### src/rtl/led_shift_gen.sv
`timescale 1ns / 1ps
`default_nettype none
// ============================================================================
// Module      : led_shift_gen
// Description : Parametrised LED chaser. A one-hot shift register is stepped
//               by an internal prescaler and moves left, right, bounces
//               between the end LEDs, or holds, as selected by mode.
//
//   Ports
//     clk      in   fabric clock (200 MHz)
//     rst_n    in   synchronous, active-low reset
//     en       in   run enable; low blanks the LEDs and freezes the sequence
//     mode     in   00 left, 01 right, 10 bounce, 11 hold (sampled on tick)
//     div      in   step period minus one, in clk cycles
//     duty     in   8-bit brightness (only with LED_SHIFT_GEN_PWM_EN)
//     data_out out  registered LED drive
//     step     out  one-cycle pulse on each pattern step
//     wrap     out  one-cycle pulse with step when the lit bit wraps/reverses
//
//   Optional macro LED_SHIFT_GEN_PWM_EN adds the duty port and a free-running
//   8-bit PWM counter that gates data_out in the same register stage.
//
// Revision    : 1.0 - initial release
// ============================================================================
module led_shift_gen #(
    parameter int LED_W    = 4,
    parameter int DIV_W    = 28,
    parameter int INIT_POS = 0
) (
    input  logic             clk,
    input  logic             rst_n,
    input  logic             en,
    input  logic [1:0]       mode,
    input  logic [DIV_W-1:0] div,
`ifdef LED_SHIFT_GEN_PWM_EN
    input  logic [7:0]       duty,
`endif
    output logic [LED_W-1:0] data_out,
    output logic             step,
    output logic             wrap
);

    localparam logic [1:0] c_MODE_LEFT   = 2'b00;
    localparam logic [1:0] c_MODE_RIGHT  = 2'b01;
    localparam logic [1:0] c_MODE_BOUNCE = 2'b10;
    localparam logic [1:0] c_MODE_HOLD   = 2'b11;

    localparam logic c_DIR_LEFT  = 1'b0;
    localparam logic c_DIR_RIGHT = 1'b1;

    localparam logic [LED_W-1:0] c_POS_INIT = LED_W'(1) << INIT_POS;

    logic [DIV_W-1:0] r_cnt;
    logic [LED_W-1:0] r_pos;
    logic             r_dir;
    logic [LED_W-1:0] r_data;
    logic             r_step;
    logic             r_wrap;

    logic             w_tick;
    logic [LED_W-1:0] w_rot_l;
    logic [LED_W-1:0] w_rot_r;
    logic [LED_W-1:0] w_pos_step;
    logic             w_dir_step;
    logic             w_wrap_step;
    logic [LED_W-1:0] w_pos_next;
    logic [LED_W-1:0] w_gate;

    // Compare with >= so that lowering div below the running count fires on
    // the very next cycle instead of waiting for a counter rollover.
    assign w_tick = en && (r_cnt >= div);

    // Rotations written as shift pairs so LED_W = 1 degenerates cleanly to
    // "pos unchanged" without any out-of-range part selects.
    assign w_rot_l = (r_pos << 1) | (r_pos >> (LED_W - 1));
    assign w_rot_r = (r_pos >> 1) | (r_pos << (LED_W - 1));

    always_comb begin
        w_pos_step  = r_pos;
        w_dir_step  = r_dir;
        w_wrap_step = 1'b0;
        case (mode)
            c_MODE_LEFT: begin
                w_pos_step  = w_rot_l;
                w_dir_step  = c_DIR_LEFT;
                w_wrap_step = r_pos[LED_W-1];
            end
            c_MODE_RIGHT: begin
                w_pos_step  = w_rot_r;
                w_dir_step  = c_DIR_RIGHT;
                w_wrap_step = r_pos[0];
            end
            c_MODE_BOUNCE: begin
                // Direction flips on the tick that lands on an end LED, so the
                // end LED dwells exactly one period. Already sitting on the end
                // while heading into it (possible on entry from left/right
                // mode, or always for LED_W = 1) reverses immediately.
                if (r_dir == c_DIR_LEFT) begin
                    if (r_pos[LED_W-1]) begin
                        w_pos_step  = w_rot_r;
                        w_dir_step  = c_DIR_RIGHT;
                        w_wrap_step = 1'b1;
                    end else begin
                        w_pos_step = w_rot_l;
                        if (w_rot_l[LED_W-1]) begin
                            w_dir_step  = c_DIR_RIGHT;
                            w_wrap_step = 1'b1;
                        end
                    end
                end else begin
                    if (r_pos[0]) begin
                        w_pos_step  = w_rot_l;
                        w_dir_step  = c_DIR_LEFT;
                        w_wrap_step = 1'b1;
                    end else begin
                        w_pos_step = w_rot_r;
                        if (w_rot_r[0]) begin
                            w_dir_step  = c_DIR_LEFT;
                            w_wrap_step = 1'b1;
                        end
                    end
                end
            end
            c_MODE_HOLD: begin
                w_pos_step  = r_pos;
                w_dir_step  = r_dir;
                w_wrap_step = 1'b0;
            end
        endcase
    end

    assign w_pos_next = w_tick ? w_pos_step : r_pos;

`ifdef LED_SHIFT_GEN_PWM_EN
    logic [7:0] r_pwm;

    always_ff @(posedge clk) begin
        if (!rst_n) begin
            r_pwm <= 8'd0;
        end else if (en) begin
            r_pwm <= r_pwm + 8'd1;
        end
    end

    assign w_gate = {LED_W{r_pwm < duty}};
`else
    assign w_gate = {LED_W{1'b1}};
`endif

    always_ff @(posedge clk) begin
        if (!rst_n) begin
            r_cnt  <= '0;
            r_pos  <= c_POS_INIT;
            r_dir  <= c_DIR_LEFT;
            r_data <= '0;
            r_step <= 1'b0;
            r_wrap <= 1'b0;
        end else begin
            if (en) begin
                r_cnt <= w_tick ? '0 : r_cnt + DIV_W'(1);
            end
            if (w_tick) begin
                r_pos <= w_pos_step;
                r_dir <= w_dir_step;
            end
            r_data <= en ? (w_pos_next & w_gate) : '0;
            r_step <= w_tick;
            r_wrap <= w_tick & w_wrap_step;
        end
    end

    assign data_out = r_data;
    assign step     = r_step;
    assign wrap     = r_wrap;

endmodule
`default_nettype wire

### config.mk
export PLATFORM = asap7
export DESIGN_NAME = led_shift_gen
export DESIGN_NICKNAME = d
export VERILOG_FILES = /design/src/rtl/led_shift_gen.sv
export SDC_FILE = /design/constraint.sdc
export NUM_CORES = 1
export LEC_CHECK = 0
export BUFFER_PORTS_ARGS = -buffer_cell BUFx2_ASAP7_75t_R
export CORE_MARGIN = 1.5
export CORE_UTILIZATION = 58
export CORNER = BC
export DETAILED_ROUTE_END_ITERATION = 12
export PLACE_DENSITY = 0.82
export SETUP_SLACK_MARGIN = 15.0
export SYNTH_ARGS = -nofsm -noshare
export SYNTH_HDL_FRONTEND = slang
export SYNTH_SLANG_ARGS = --single-unit
### constraint.sdc
# times in ps, capacitances in fF
create_clock -name clk -period 400 [get_ports clk]
set_clock_uncertainty 15 [all_clocks]
set_input_delay 20 -clock clk [delete_from_list [all_inputs] [get_ports clk]]
set_output_delay 20 -clock clk [all_outputs]
set_load 1 [all_outputs]
Word-level counts from Yosys, hierarchy flattened
Cells that the tools add are included.

Input port bits: 33. Bits in registers: 39. Output and inout bits: 6. Word-level logic and storage cells: 35.

Eq/ne operators: 3. Bitwise operators: 4. Add/sub/neg operators: 1. Reductions and logical operators: 4. $lt $le $gt $ge: 1. Multiplexer cells: 16.

Operators with widths (count): 28-bit by 1-bit adder with 28-bit output, second input constant (1); 28-bit greater-or-equal comparator (1); 28-bit two-way mux (1); 4-bit two-way mux (4); 4-bit one-hot mux with 4 select lines (1); 1-bit two-way mux (8); 2-bit equality test, second input constant (2); 3-bit by 4-bit bitwise OR with 4-bit output (1); 4-bit by 1-bit bitwise OR with 4-bit output (1); 1-bit one-hot mux with 4 select lines (1); 2-bit AND reduction (2); 1-bit one-hot mux with 3 select lines (1); 2-bit by 1-bit equality test with 1-bit output, second input constant (1); 2-bit logical NOT (1); 1-bit AND (1); 1-bit logical AND (1); 1-bit inverter (1).

Depth between registers and ports, before layout
Gate-level depths: netlist of run 1.

Depth in word-level cells: 6. Mapped depth: 9. Mapped depth without buffers: 7.

Worst setup path after synthesis of run 1
No wires, ideal clock.

Kind: register to register. Start: register r_cnt[2]. End: register r_cnt[22]. Path buffers: 0. Data required time: 369.8 ps. Library setup time: 15.2 ps. Period minus slack after synthesis: 297.7 ps. Data arrival time: 267.5 ps. Setup slack: 102.3 ps. Cell stages (with the launch flop): 8. Path through: DFFHQNx1 > OR3x1 > OR5x1 > OR5x1 > OR5x1 > OR4x1 > NAND2x1 > AND3x2.

Longest elaborated chain between the ends: 3. Elaborated cells between the ends (all ways): 4. Classes of those cells: add/sub (1); order compare (1); mux (1); reduce/logical (1).

RTL lines: from (decl) (RTL line 53) `logic [DIV_W-1:0] r_cnt;`; from (signal assigned) (RTL line 160) `r_cnt <= w_tick ? '0 : r_cnt + DIV_W'(1);`; 28-bit greater-or-equal comparator (RTL line 71) `assign w_tick = en && (r_cnt >= div);`; 1-bit logical AND (RTL line 71); 28-bit two-way mux (*) (RTL line 160).

Every way passes the cells marked *; elsewhere a longest branch is shown, timed or not. A chain may end at the register's enable or synchronous reset.

Final worst setup path of run 1
Ends and elaborated chain as after synthesis.

==> results of run 1 <==
-- what timing repair did --
action                    CTS  global route
hold buffers                6             0
gates resized for setup     0             0
hold endpoints to repair   12             0
-- worst max path at each step --
stage / from / to / slack [ps] / cells past startpoint
finish: r_cnt[2]$_SDFFE_PN0P_ / r_cnt[22]$_SDFFE_PN0P_ / 86 / 7
global route: r_cnt[2]$_SDFFE_PN0P_ / r_cnt[22]$_SDFFE_PN0P_ / 78 / 7
CTS: r_cnt[2]$_SDFFE_PN0P_ / r_cnt[22]$_SDFFE_PN0P_ / 89 / 7
detailed placement: r_cnt[2]$_SDFFE_PN0P_ / r_cnt[22]$_SDFFE_PN0P_ / 89 / 7
global placement: r_cnt[2]$_SDFFE_PN0P_ / r_cnt[22]$_SDFFE_PN0P_ / 92 / 7
floorplan: r_cnt[2]$_SDFFE_PN0P_ / r_cnt[22]$_SDFFE_PN0P_ / 102 / 7
-- state kept, by name, indices dropped and copies added, names as in the netlist --
register and flops:
data_out 4, r_cnt 28, r_dir 1, r_pos 4, step 1, wrap 1
-- through the flow --
step	cell area, sq um	hold WS, ps
CTS	42.2	3.63
detailed placement	41.0	25.5
floorplan	37.6	4.55
global route	42.2	4.41
global placement	41.0	25.9
finish	42.2	5.12
-- synth_stat cells --
cell,instances
AOI211x1,1
OR2x2,19
OR5x1,9
AND3x1,25
OR4x1,13
AND4x1,5
OA21x2,8
AND2x2,16
DFFHQNx1,39
BUFx2,14
AOI221x1,1
AO32x1,7
XOR2x2,12
AO22x1,1
NOR2x1,4
AO221x1,2
AO21x1,8
NAND2x1,25
OA22x2,5
OAI21x1,5
AOI21x1,4
MAJx2,6
AO211x2,2
AND3x2,2
XNOR2x2,14
OAI22x1,3
NOR3x1,3
OR3x1,19
INVx1,18
OA211x2,5
-- worst min-delay path, delay by kind of cell --
family | cells | cell delay (ps)
compound gates | 1 | 15
simple gates | 1 | 14
buf+inv | 2 | 23
-- logic make-up (layout without fill, tap and decap cells) --
group,after synthesis,after routing,share of synthesized area (%)
AND/OR/NAND/NOR,140,140,34.7
AO/OA/AOI/OAI,52,52,17.0
flip-flops,39,39,30.3
buffers and inverters,32,70,4.81
XOR/XNOR,26,26,11.1
adder cells (fa/ha/maj),6,6,2.10
-- per-layer routing --
layer,global-route usage (%),up-vias,routed length [um]
M3,14.5,162,340
M7,0,-,0
M6,0,0,0
M4,2.25,25,58
M1,-,1133,-
M5,1.82,0,20
M2,15.7,1488,277
-- layout make-up --
type                            count  area, sq um
Timing Repair Buffer               44         3.21
Fill cell                         339         20.4
Tap cell                           58         1.69
Clock inverter                      1       0.0729
Inverter                           18        0.787
Sequential cell                    39         11.4
Clock buffer                        7        0.714
Multi-Input combinational cell    224         24.4
-- power by group through the flow --
| stage | clock network (W) | logic [W] | registers [W] |
|---|---|---|---|
| detailed placement | 0 | 0.0000335 | 0.000154 |
| floorplan | 0 | 0.0000221 | 0.000154 |
| global placement | 0 | 0.0000331 | 0.000154 |
| CTS | 0.0000932 | 0.0000349 | 0.000148 |
| finish | 0.0000936 | 0.0000351 | 0.000148 |
| global route | 0.0000977 | 0.0000365 | 0.000148 |
==> results.json, run 1 <==
{
  "status": "finished clean",
  "synth_cell_type_count": 30,
  "row_count": 29,
  "cp-end-kind": "flop",
  "crit_top_cell": "OR5x1",
  "relSlewSlack_pct": 75.8,
  "powerDensity_nw_per_um2": 6560,
  "setup_violations": 0,
  "clock-root-buffer": "BUFx2",
  "synth.avg_cell_area_sq_um": 0.127,
  "place_inst": 377,
  "cts_num_sinks": 39,
  "drv_cap": 0,
  "path_buf_inv": 0,
  "wl_per_cell_um": 1.78,
  "syn-num-nets": 328,
  "synth_top_cell_by_area": "DFFHQNx1",
  "drc": 0,
  "hp-class": "input port to flop",
  "avgViaCountPerCell": 7.18,
  "drt_wl_total_um": 696,
  "r2r_cells": 7,
  "clk_pin_slew_ps": 30,
  "power_w": 0.000277,
  "intPower_w": 0.000207,
  "dpl.hpwl_um": 533,
  "cp.arrival_ps": 330,
  "fin_crit_sh_pct": 78.5,
  "cp_top_family": "simple AND/OR/NAND/NOR gates",
  "final_util_pct": 67.5,
  "syn_inst": 295,
  "final.setup.worst_slack_ps": 85.9,
  "io_buffers": 38,
  "cts_tree": "built",
  "path_max_fanout": 7,
  "syn-cell-area_sq_um": 37.6,
  "cts_setup_buffers": 0,
  "grt_usage_pct": 7.08,
  "critical_path_class": "flop to flop",
  "r2r_setup_slack_ps": 86,
  "synth-seq-cells": 39,
  "power_frac_clock_pct": 33.8,
  "power.switching_w": 0.0000700,
  "synth_top_cell_area_share_pct": 30.3,
  "final_nets": 365,
  "detail_route.first_pass.iterations": 2,
  "p_leak_nw": 27.6,
  "yosysWarnings": 1,
  "final_common_cell": "BUFx2",
  "ys_seq_area_share_pct": 30.3,
  "cpMaxStageDelayCell": "DFFHQNx1",
  "worstHoldStart": "mode[0]",
  "final-max-slew-violation-count": 0,
  "h-tree-depth": 2,
  "reg2reg_to": "r_cnt[22]$_SDFFE_PN0P_",
  "hold_end": "wrap$_SDFF_PN0_",
  "worst_slew_pin_slew_ps": 77.3,
  "gp_congestion": 0.555,
  "dieArea_sq_um": 122,
  "pwr-share-seq_pct": 53.5,
  "slowest_delay_ps": 53,
  "ant_nets": 0,
  "numCtsBuffers": 5,
  "clkLatencyLatePin_ps": 40,
  "grt_pass1_wl_um": 1170,
  "power_switching_share_pct": 25.2,
  "area_delta_synth_final_pct": 12.4,
  "final_cells": 391,
  "fmax_mhz": 3180,
  "rsz0062_at_grt": "false",
  "setup_tns_ps": 0,
  "crit_required_ps": 416,
  "grt-ovfl-total": 0,
  "diodes": 0,
  "post-route-min-period_ps": 314,
  "ios": 39,
  "die_x_um": 11.0,
  "clk_path_buf_depth": 2,
  "first_iter_violations": 97,
  "grt_max_degree": 28,
  "core_sq_um": 62.6,
  "path_cells": "OR3x1, OR5x1, OR5x1, OR5x1, OR4x1, NAND2x1, AND3x2",
  "mostFrequentLayoutCells": "49 x BUFx2, 39 x DFFHQNx1, 25 x NAND2x1, 25 x AND3x1",
  "r2r_start": "r_cnt[2]$_SDFFE_PN0P_",
  "hold_viol_final": 0,
  "hold-path-cell-count": 4,
  "dp_slack_ps": 89.4,
  "ir_drop_v": 0.00213,
  "first_global_vias": 2601,
  "synth_area_leaders": "DFFHQNx1 30%, XNOR2x2 6.0%, AND3x1 5.8%, NAND2x1 5.8%, XOR2x2 5.1%",
  "layout-drive-gt1-share_pct": 42.3,
  "routed-via-count": 2808,
  "startpoint_type": "flop",
  "start_util_pct": 60.0,
  "die_h_um": 11.0,
  "pwr-share-comb_pct": 12.7
}
Power figures use the tool's default switching activity.
==> inputs of run 2 (changes only) <==
- CORE_UTILIZATION: 58 -> 53
- PLACE_DENSITY: 0.82 -> 0.79
- clock period: 400 -> 270 ps (I/O delays scaled with it)
==> run 2 against run 1 <==
Total power grew 49%. Routed wire length grew 9.1%. Critical path type unchanged. Count of clock-buffer cells in the layout shrank 1. First-iteration DRC count shrank 18%. Critical endpoint is now r_cnt[25]$_SDFFE_PN0P_. Worst setup slack lost 78 ps. Combinational power grew 61%. Largest power group unchanged. Die area grew 6.8%. Non-clock buffer count grew 49.
==> results.json, run 2 (same netlist as run 1, synthesis figures left out) <==
{
  "status": "finished clean",
  "drc": 0,
  "critical_path_class": "flop to flop",
  "fin_crit_sh_pct": 97.2,
  "ant_nets": 0,
  "dp_slack_ps": 0.0559,
  "hold_viol_final": 0,
  "numCtsBuffers": 5,
  "drt_wl_total_um": 759,
  "h-tree-depth": 2,
  "start_util_pct": 55.4,
  "p_leak_nw": 35.4,
  "final_cells": 442,
  "worst_slew_pin_slew_ps": 64.1,
  "pwr-share-comb_pct": 13.7,
  "row_count": 30,
  "setup_violations": 0,
  "r2r_start": "r_cnt[2]$_SDFFE_PN0P_",
  "r2r_cells": 8,
  "power_frac_clock_pct": 33.0,
  "clkLatencyLatePin_ps": 40,
  "diodes": 0,
  "power_switching_share_pct": 26.1,
  "reg2reg_to": "r_cnt[25]$_SDFFE_PN0P_",
  "ios": 39,
  "mostFrequentLayoutCells": "51 x BUFx2, 44 x BUFx3, 33 x DFFHQNx1, 25 x NAND2x1, 25 x AND3x1",
  "avgViaCountPerCell": 6.90,
  "power.switching_w": 0.000107,
  "final_nets": 414,
  "layout-drive-gt1-share_pct": 51.3,
  "grt_max_degree": 14,
  "core_sq_um": 67.8,
  "worstSetupEndpoint": "r_cnt[25]$_SDFFE_PN0P_",
  "wl_m3_um": 363,
  "hold-path-cell-count": 5,
  "rsz0062_at_grt": "true",
  "powerDensity_nw_per_um2": 8790,
  "grt_pass1_wl_um": 1240,
  "post-route-min-period_ps": 262,
  "path_max_fanout": 4,
  "grt-ovfl-total": 0,
  "crit_required_ps": 289,
  "cp.arrival_ps": 281,
  "final-max-slew-violation-count": 0,
  "place_inst": 410,
  "io_buffers": 38,
  "routed-via-count": 3050,
  "startpoint_type": "flop",
  "startpoint": "r_cnt[2]$_SDFFE_PN0P_",
  "wl_m4_um": 73,
  "r2r_setup_slack_ps": 8,
  "final_common_cell": "BUFx2",
  "ir_drop_v": 0.00366,
  "first_global_vias": 2830,
  "clk_pin_slew_ps": 31,
  "cts_num_sinks": 39,
  "drv_cap": 0,
  "post-route-cell-area_sq_um": 46.8,
  "dpl.hpwl_um": 563,
  "die_h_um": 11.4,
  "dieArea_sq_um": 130,
  "relSlewSlack_pct": 80.0,
  "clock-root-buffer": "BUFx2",
  "area_delta_synth_final_pct": 24.7,
  "largest_register_ffs": 28,
  "clk_path_buf_depth": 2,
  "grt_usage_pct": 6.85,
  "final.setup.worst_slack_ps": 7.65,
  "hp-class": "input port to flop",
  "final_util_pct": 69.1,
  "m2Wirelength_um": 301,
  "die_x_um": 11.4,
  "wl_per_cell_um": 1.72,
  "pwr-share-seq_pct": 53.3,
  "intPower_w": 0.000304,
  "first_iter_violations": 80,
  "detail_route.first_pass.iterations": 4,
  "fmax_mhz": 3810,
  "cp-end-kind": "flop",
  "cts_tree": "built",
  "top_register": "r_cnt",
  "dpl_cell_area_sq_um": 43.9,
  "gp_congestion": 0.591
}
-- run 2: per-layer routing --
layer	part of all wire, %	track usage, %	vias up
M4	9.6	2.12	24
M6	0	0	0
M2	40	16.1	1598
M3	48	13.4	197
M5	2.6	1.54	0
M7	0	0	-
M1	-	-	1231
-- run 2: power groups by stage --
stage | Sequential, W | Clock [W] | Combinational [W]
4_1_cts | 0.000219 | 0.000136 | 0.0000557
6_report | 0.000220 | 0.000136 | 0.0000564
3_3_place_gp | 0.000228 | 0 | 0.0000515
2_1_floorplan | 0.000228 | 0 | 0.0000327
5_1_grt | 0.000220 | 0.000143 | 0.0000583
3_5_place_dp | 0.000228 | 0 | 0.0000519
-- run 2: stage by stage --
step / hold WS [ps] / setup TNS (ps) / total power, W
4_1_cts: 4.05 / 0 / 0.000411
3_5_place_dp: 18.1 / 0 / 0.000280
2_1_floorplan: -1.95 / -82.1 / 0.000261
3_3_place_gp: 17.9 / 0 / 0.000280
5_1_grt: 5.40 / 0 / 0.000422
6_report: 7.38 / 0 / 0.000412
-- run 2: what timing repair did --
action | in CTS | in global routing
setup buffers | 6 | 9
hold buffers | 8 | 0
hold endpoints to repair | 13 | 0
resized for setup | 7 | 2
pin swaps | 7 | 9
setup endpoints to repair | 27 | 25
gates cloned | 1 | 0
-- run 2: layout make-up --
cell class,instances,area [sq um]
multi-input combinational,224,24.4
fill,363,21.0
sequential,39,11.5
timing repair buffer,93,7.64
tap,60,1.75
inverter,18,0.787
clock buffer,6,0.598
clock inverter,2,0.175
-- run 2: worst max-delay path, cell delays in order, from the launching register on --
cell	delay, ps
DFFHQNx1	42
OR3x1	25
OR5x1	30
BUFx3	16
OR5x1	32
OR4x1	35
OR3x1	24
XOR2x2	24
AND2x2	14
-- run 2: how the worst min path moves through the flow --
stage | start | endpoint | slack, ps
final | mode[0] | wrap$_SDFF_PN0_ | 7
after global routing | rst_n | r_pos[0]$_SDFF_PN1_ | 5
after CTS | rst_n | r_pos[0]$_SDFF_PN1_ | 4
after detailed placement | en | data_out[0]$_SDFF_PN0_ | 18
after global placement | en | data_out[0]$_SDFF_PN0_ | 18
after floorplan | en | data_out[0]$_SDFF_PN0_ | -2
==> inputs of run 3 (changes only) <==
- CORE_UTILIZATION: 53 -> 58
- GPL_TIMING_DRIVEN: unset -> 0
- PLACE_DENSITY: 0.79 -> 0.82
- clock period: 270 -> 250 ps (I/O delays scaled with it)
==> run 3 against run 2 <==
Clock power up 7%. Largest cell class unchanged. The run now ends with setup timing unresolved. Combinational power up 12%. Total power up 8.3%. Global-route usage up 0.86 points. Register-to-register slack worse by 39 ps. Critical endpoint is now r_cnt[22]$_SDFFE_PN0P_. Sequential power up 8%. Cell area up 1.5%. Routed wire length up 1.6%. Final cell count up 0.23%.
==> results.json, run 3 (same netlist as run 1, synthesis figures left out) <==
{
  "status": "finished, violations left",
  "violations": "setup timing",
  "fin_crit_sh_pct": 113,
  "grt-ovfl-total": 0,
  "crit_top_cell": "OR5x1",
  "p_leak_nw": 36.0,
  "final_common_cell": "BUFx2",
  "wl_per_cell_um": 1.74,
  "cp-end-kind": "flop",
  "holdWs_ps": 2.34,
  "layout-drive-gt1-share_pct": 53.8,
  "clk_path_buf_depth": 2,
  "cp.arrival_ps": 299,
  "intPower_w": 0.000331,
  "hp-class": "input port to flop",
  "clkLatencyLatePin_ps": 40,
  "crit_required_ps": 268,
  "drt_wl_total_um": 771,
  "final-max-slew-violation-count": 0,
  "io_buffers": 38,
  "avgViaCountPerCell": 6.95,
  "startpoint_type": "flop",
  "setup_tns_ps": -213,
  "mostFrequentLayoutCells": "58 x BUFx2, 35 x BUFx3, 29 x DFFHQNx1, 25 x AND3x1, 22 x NAND2x1",
  "h-tree-depth": 2,
  "hold-path-cell-count": 5,
  "first_global_vias": 2831,
  "r2r_start": "r_cnt[2]$_SDFFE_PN0P_",
  "power_switching_share_pct": 25.7,
  "r2r_setup_slack_ps": -31,
  "fillers": 303,
  "dpl.hpwl_um": 530,
  "final_nets": 417,
  "die_x_um": 11.0,
  "worstHoldStart": "mode[0]",
  "cpMaxStageDelayCell": "DFFHQNx2",
  "first_iter_violations": 55,
  "cts_num_sinks": 39,
  "pwr-share-seq_pct": 53.2,
  "slowest_delay_ps": 47,
  "top_register": "r_cnt",
  "clk_pin_slew_ps": 29,
  "area_delta_synth_final_pct": 26.6,
  "start_util_pct": 60.0,
  "grt_usage_pct": 7.70,
  "gp_congestion": 0.570,
  "row_count": 29,
  "ant_nets": 0,
  "drc": 0,
  "detail_route.first_pass.iterations": 2,
  "final.setup.worst_slack_ps": -31.3,
  "path_max_fanout": 5,
  "routed-via-count": 3077,
  "m2Wirelength_um": 295,
  "rsz0062_at_grt": "true",
  "core_sq_um": 62.6,
  "power_w": 0.000446,
  "critical_path_class": "flop to flop",
  "regArea_sq_um": 11.5,
  "hold_end": "wrap$_SDFF_PN0_",
  "cts_tree": "built",
  "wl_m3_um": 378,
  "r2r_cells": 7,
  "pwr-share-comb_pct": 14.2,
  "power.switching_w": 0.000115,
  "path_buf_inv": 0,
  "cp_top_family": "simple AND/OR/NAND/NOR gates",
  "clock-root-buffer": "BUFx2",
  "path_cells": "OR3x1, OR5x2, OR5x1, OR5x1, OR4x1, NAND2x1, AND3x2",
  "hold_viol_final": 0,
  "relSlewSlack_pct": 86.1,
  "place_inst": 391,
  "post-route-min-period_ps": 281,
  "powerDensity_nw_per_um2": 9380,
  "numCtsBuffers": 5,
  "grt_pass1_wl_um": 1260,
  "fmax_mhz": 3560,
  "setup_violations": 15,
  "largest_register_ffs": 28,
  "dieArea_sq_um": 122,
  "worst_slew_pin_slew_ps": 44.3,
  "drv_cap": 0,
  "final_util_pct": 76.0,
  "ir_drop_v": 0.00244,
  "wl_m4_um": 76,
  "reg2reg_to": "r_cnt[22]$_SDFFE_PN0P_",
  "die_h_um": 11.0,
  "grt_max_degree": 14,
  "ios": 39,
  "diodes": 0,
  "power_frac_clock_pct": 32.5,
  "final_cells": 443,
  "multi_input_area_sq_um": 24.7
}
==> run 3: cell count changes in the layout (fill, tap and decap cells not counted), moves of 4 or more <==
cell,change
BUFx2,+7
BUFx3,-9
BUFx6f,+5
DFFHQNx1,-4
DFFHQNx2,+4
==> run 3: tightest hold or removal path, stage by stage <==
cell     delay, ps
BUFx2           10
BUFx2           13
INVx1           13
AOI21x1          8
OA21x2          16
==> run 3: layout make-up <==
cell class | count | area share, %
buffer | 14 | 2.79
timing repair buffer | 82 | 14.2
multi-input combinational | 224 | 51.9
inverter | 18 | 1.66
clock inverter | 2 | 0.368
clock buffer | 6 | 1.26
sequential | 39 | 24.2
tap | 58 | 3.56
==> run 3: repair_timing <==
item,4_1_cts,5_1_grt
endpoints found under the hold margin,15,0
pin swaps,34,12
hold buffers,10,0
setup buffers,31,2
setup endpoints to repair,39,38
gates cloned,1,0
resized for setup,22,7
==> run 3: worst max-delay path by stage <==
stage,from,end,slack [ps],cells after the start
final,r_cnt[2]$_SDFFE_PN0P_,r_cnt[22]$_SDFFE_PN0P_,-31,7
after global routing,r_cnt[2]$_SDFFE_PN0P_,r_cnt[22]$_SDFFE_PN0P_,-36,7
after CTS,r_cnt[2]$_SDFFE_PN0P_,r_cnt[22]$_SDFFE_PN0P_,-31,7
after detailed placement,r_cnt[2]$_SDFFE_PN0P_,r_cnt[22]$_SDFFE_PN0P_,-59,7
after global placement,r_cnt[2]$_SDFFE_PN0P_,r_cnt[22]$_SDFFE_PN0P_,-57,7
after floorplan,r_cnt[2]$_SDFFE_PN0P_,r_cnt[22]$_SDFFE_PN0P_,-42,7
==> run 3: metal layers <==
layer	track usage, %	vias up	part of all wire (%)
M1	-	1237	-
M2	17.3	1647	38
M3	15.5	171	49
M4	2.55	22	9.9
M5	1.99	0	2.7
M6	0	0	0
M7	0	-	0
==> run 3: metrics by stage <==
stage,area (sq um),worst slack [ps]
after floorplan,37.8,-42.2
after global placement,42.3,-57.4
after detailed placement,42.3,-59.1
after CTS,47.2,-31.4
after global routing,47.5,-36.4
final,47.5,-31.3
==> run 3: power groups by stage <==
stage | logic [W] | registers (W) | clock network (W)
floorplan | 0.0000363 | 0.000247 | 0
global placement | 0.0000554 | 0.000247 | 0
detailed placement | 0.0000560 | 0.000247 | 0
CTS | 0.0000629 | 0.000237 | 0.000146
global route | 0.0000657 | 0.000238 | 0.000153
finish | 0.0000634 | 0.000237 | 0.000145
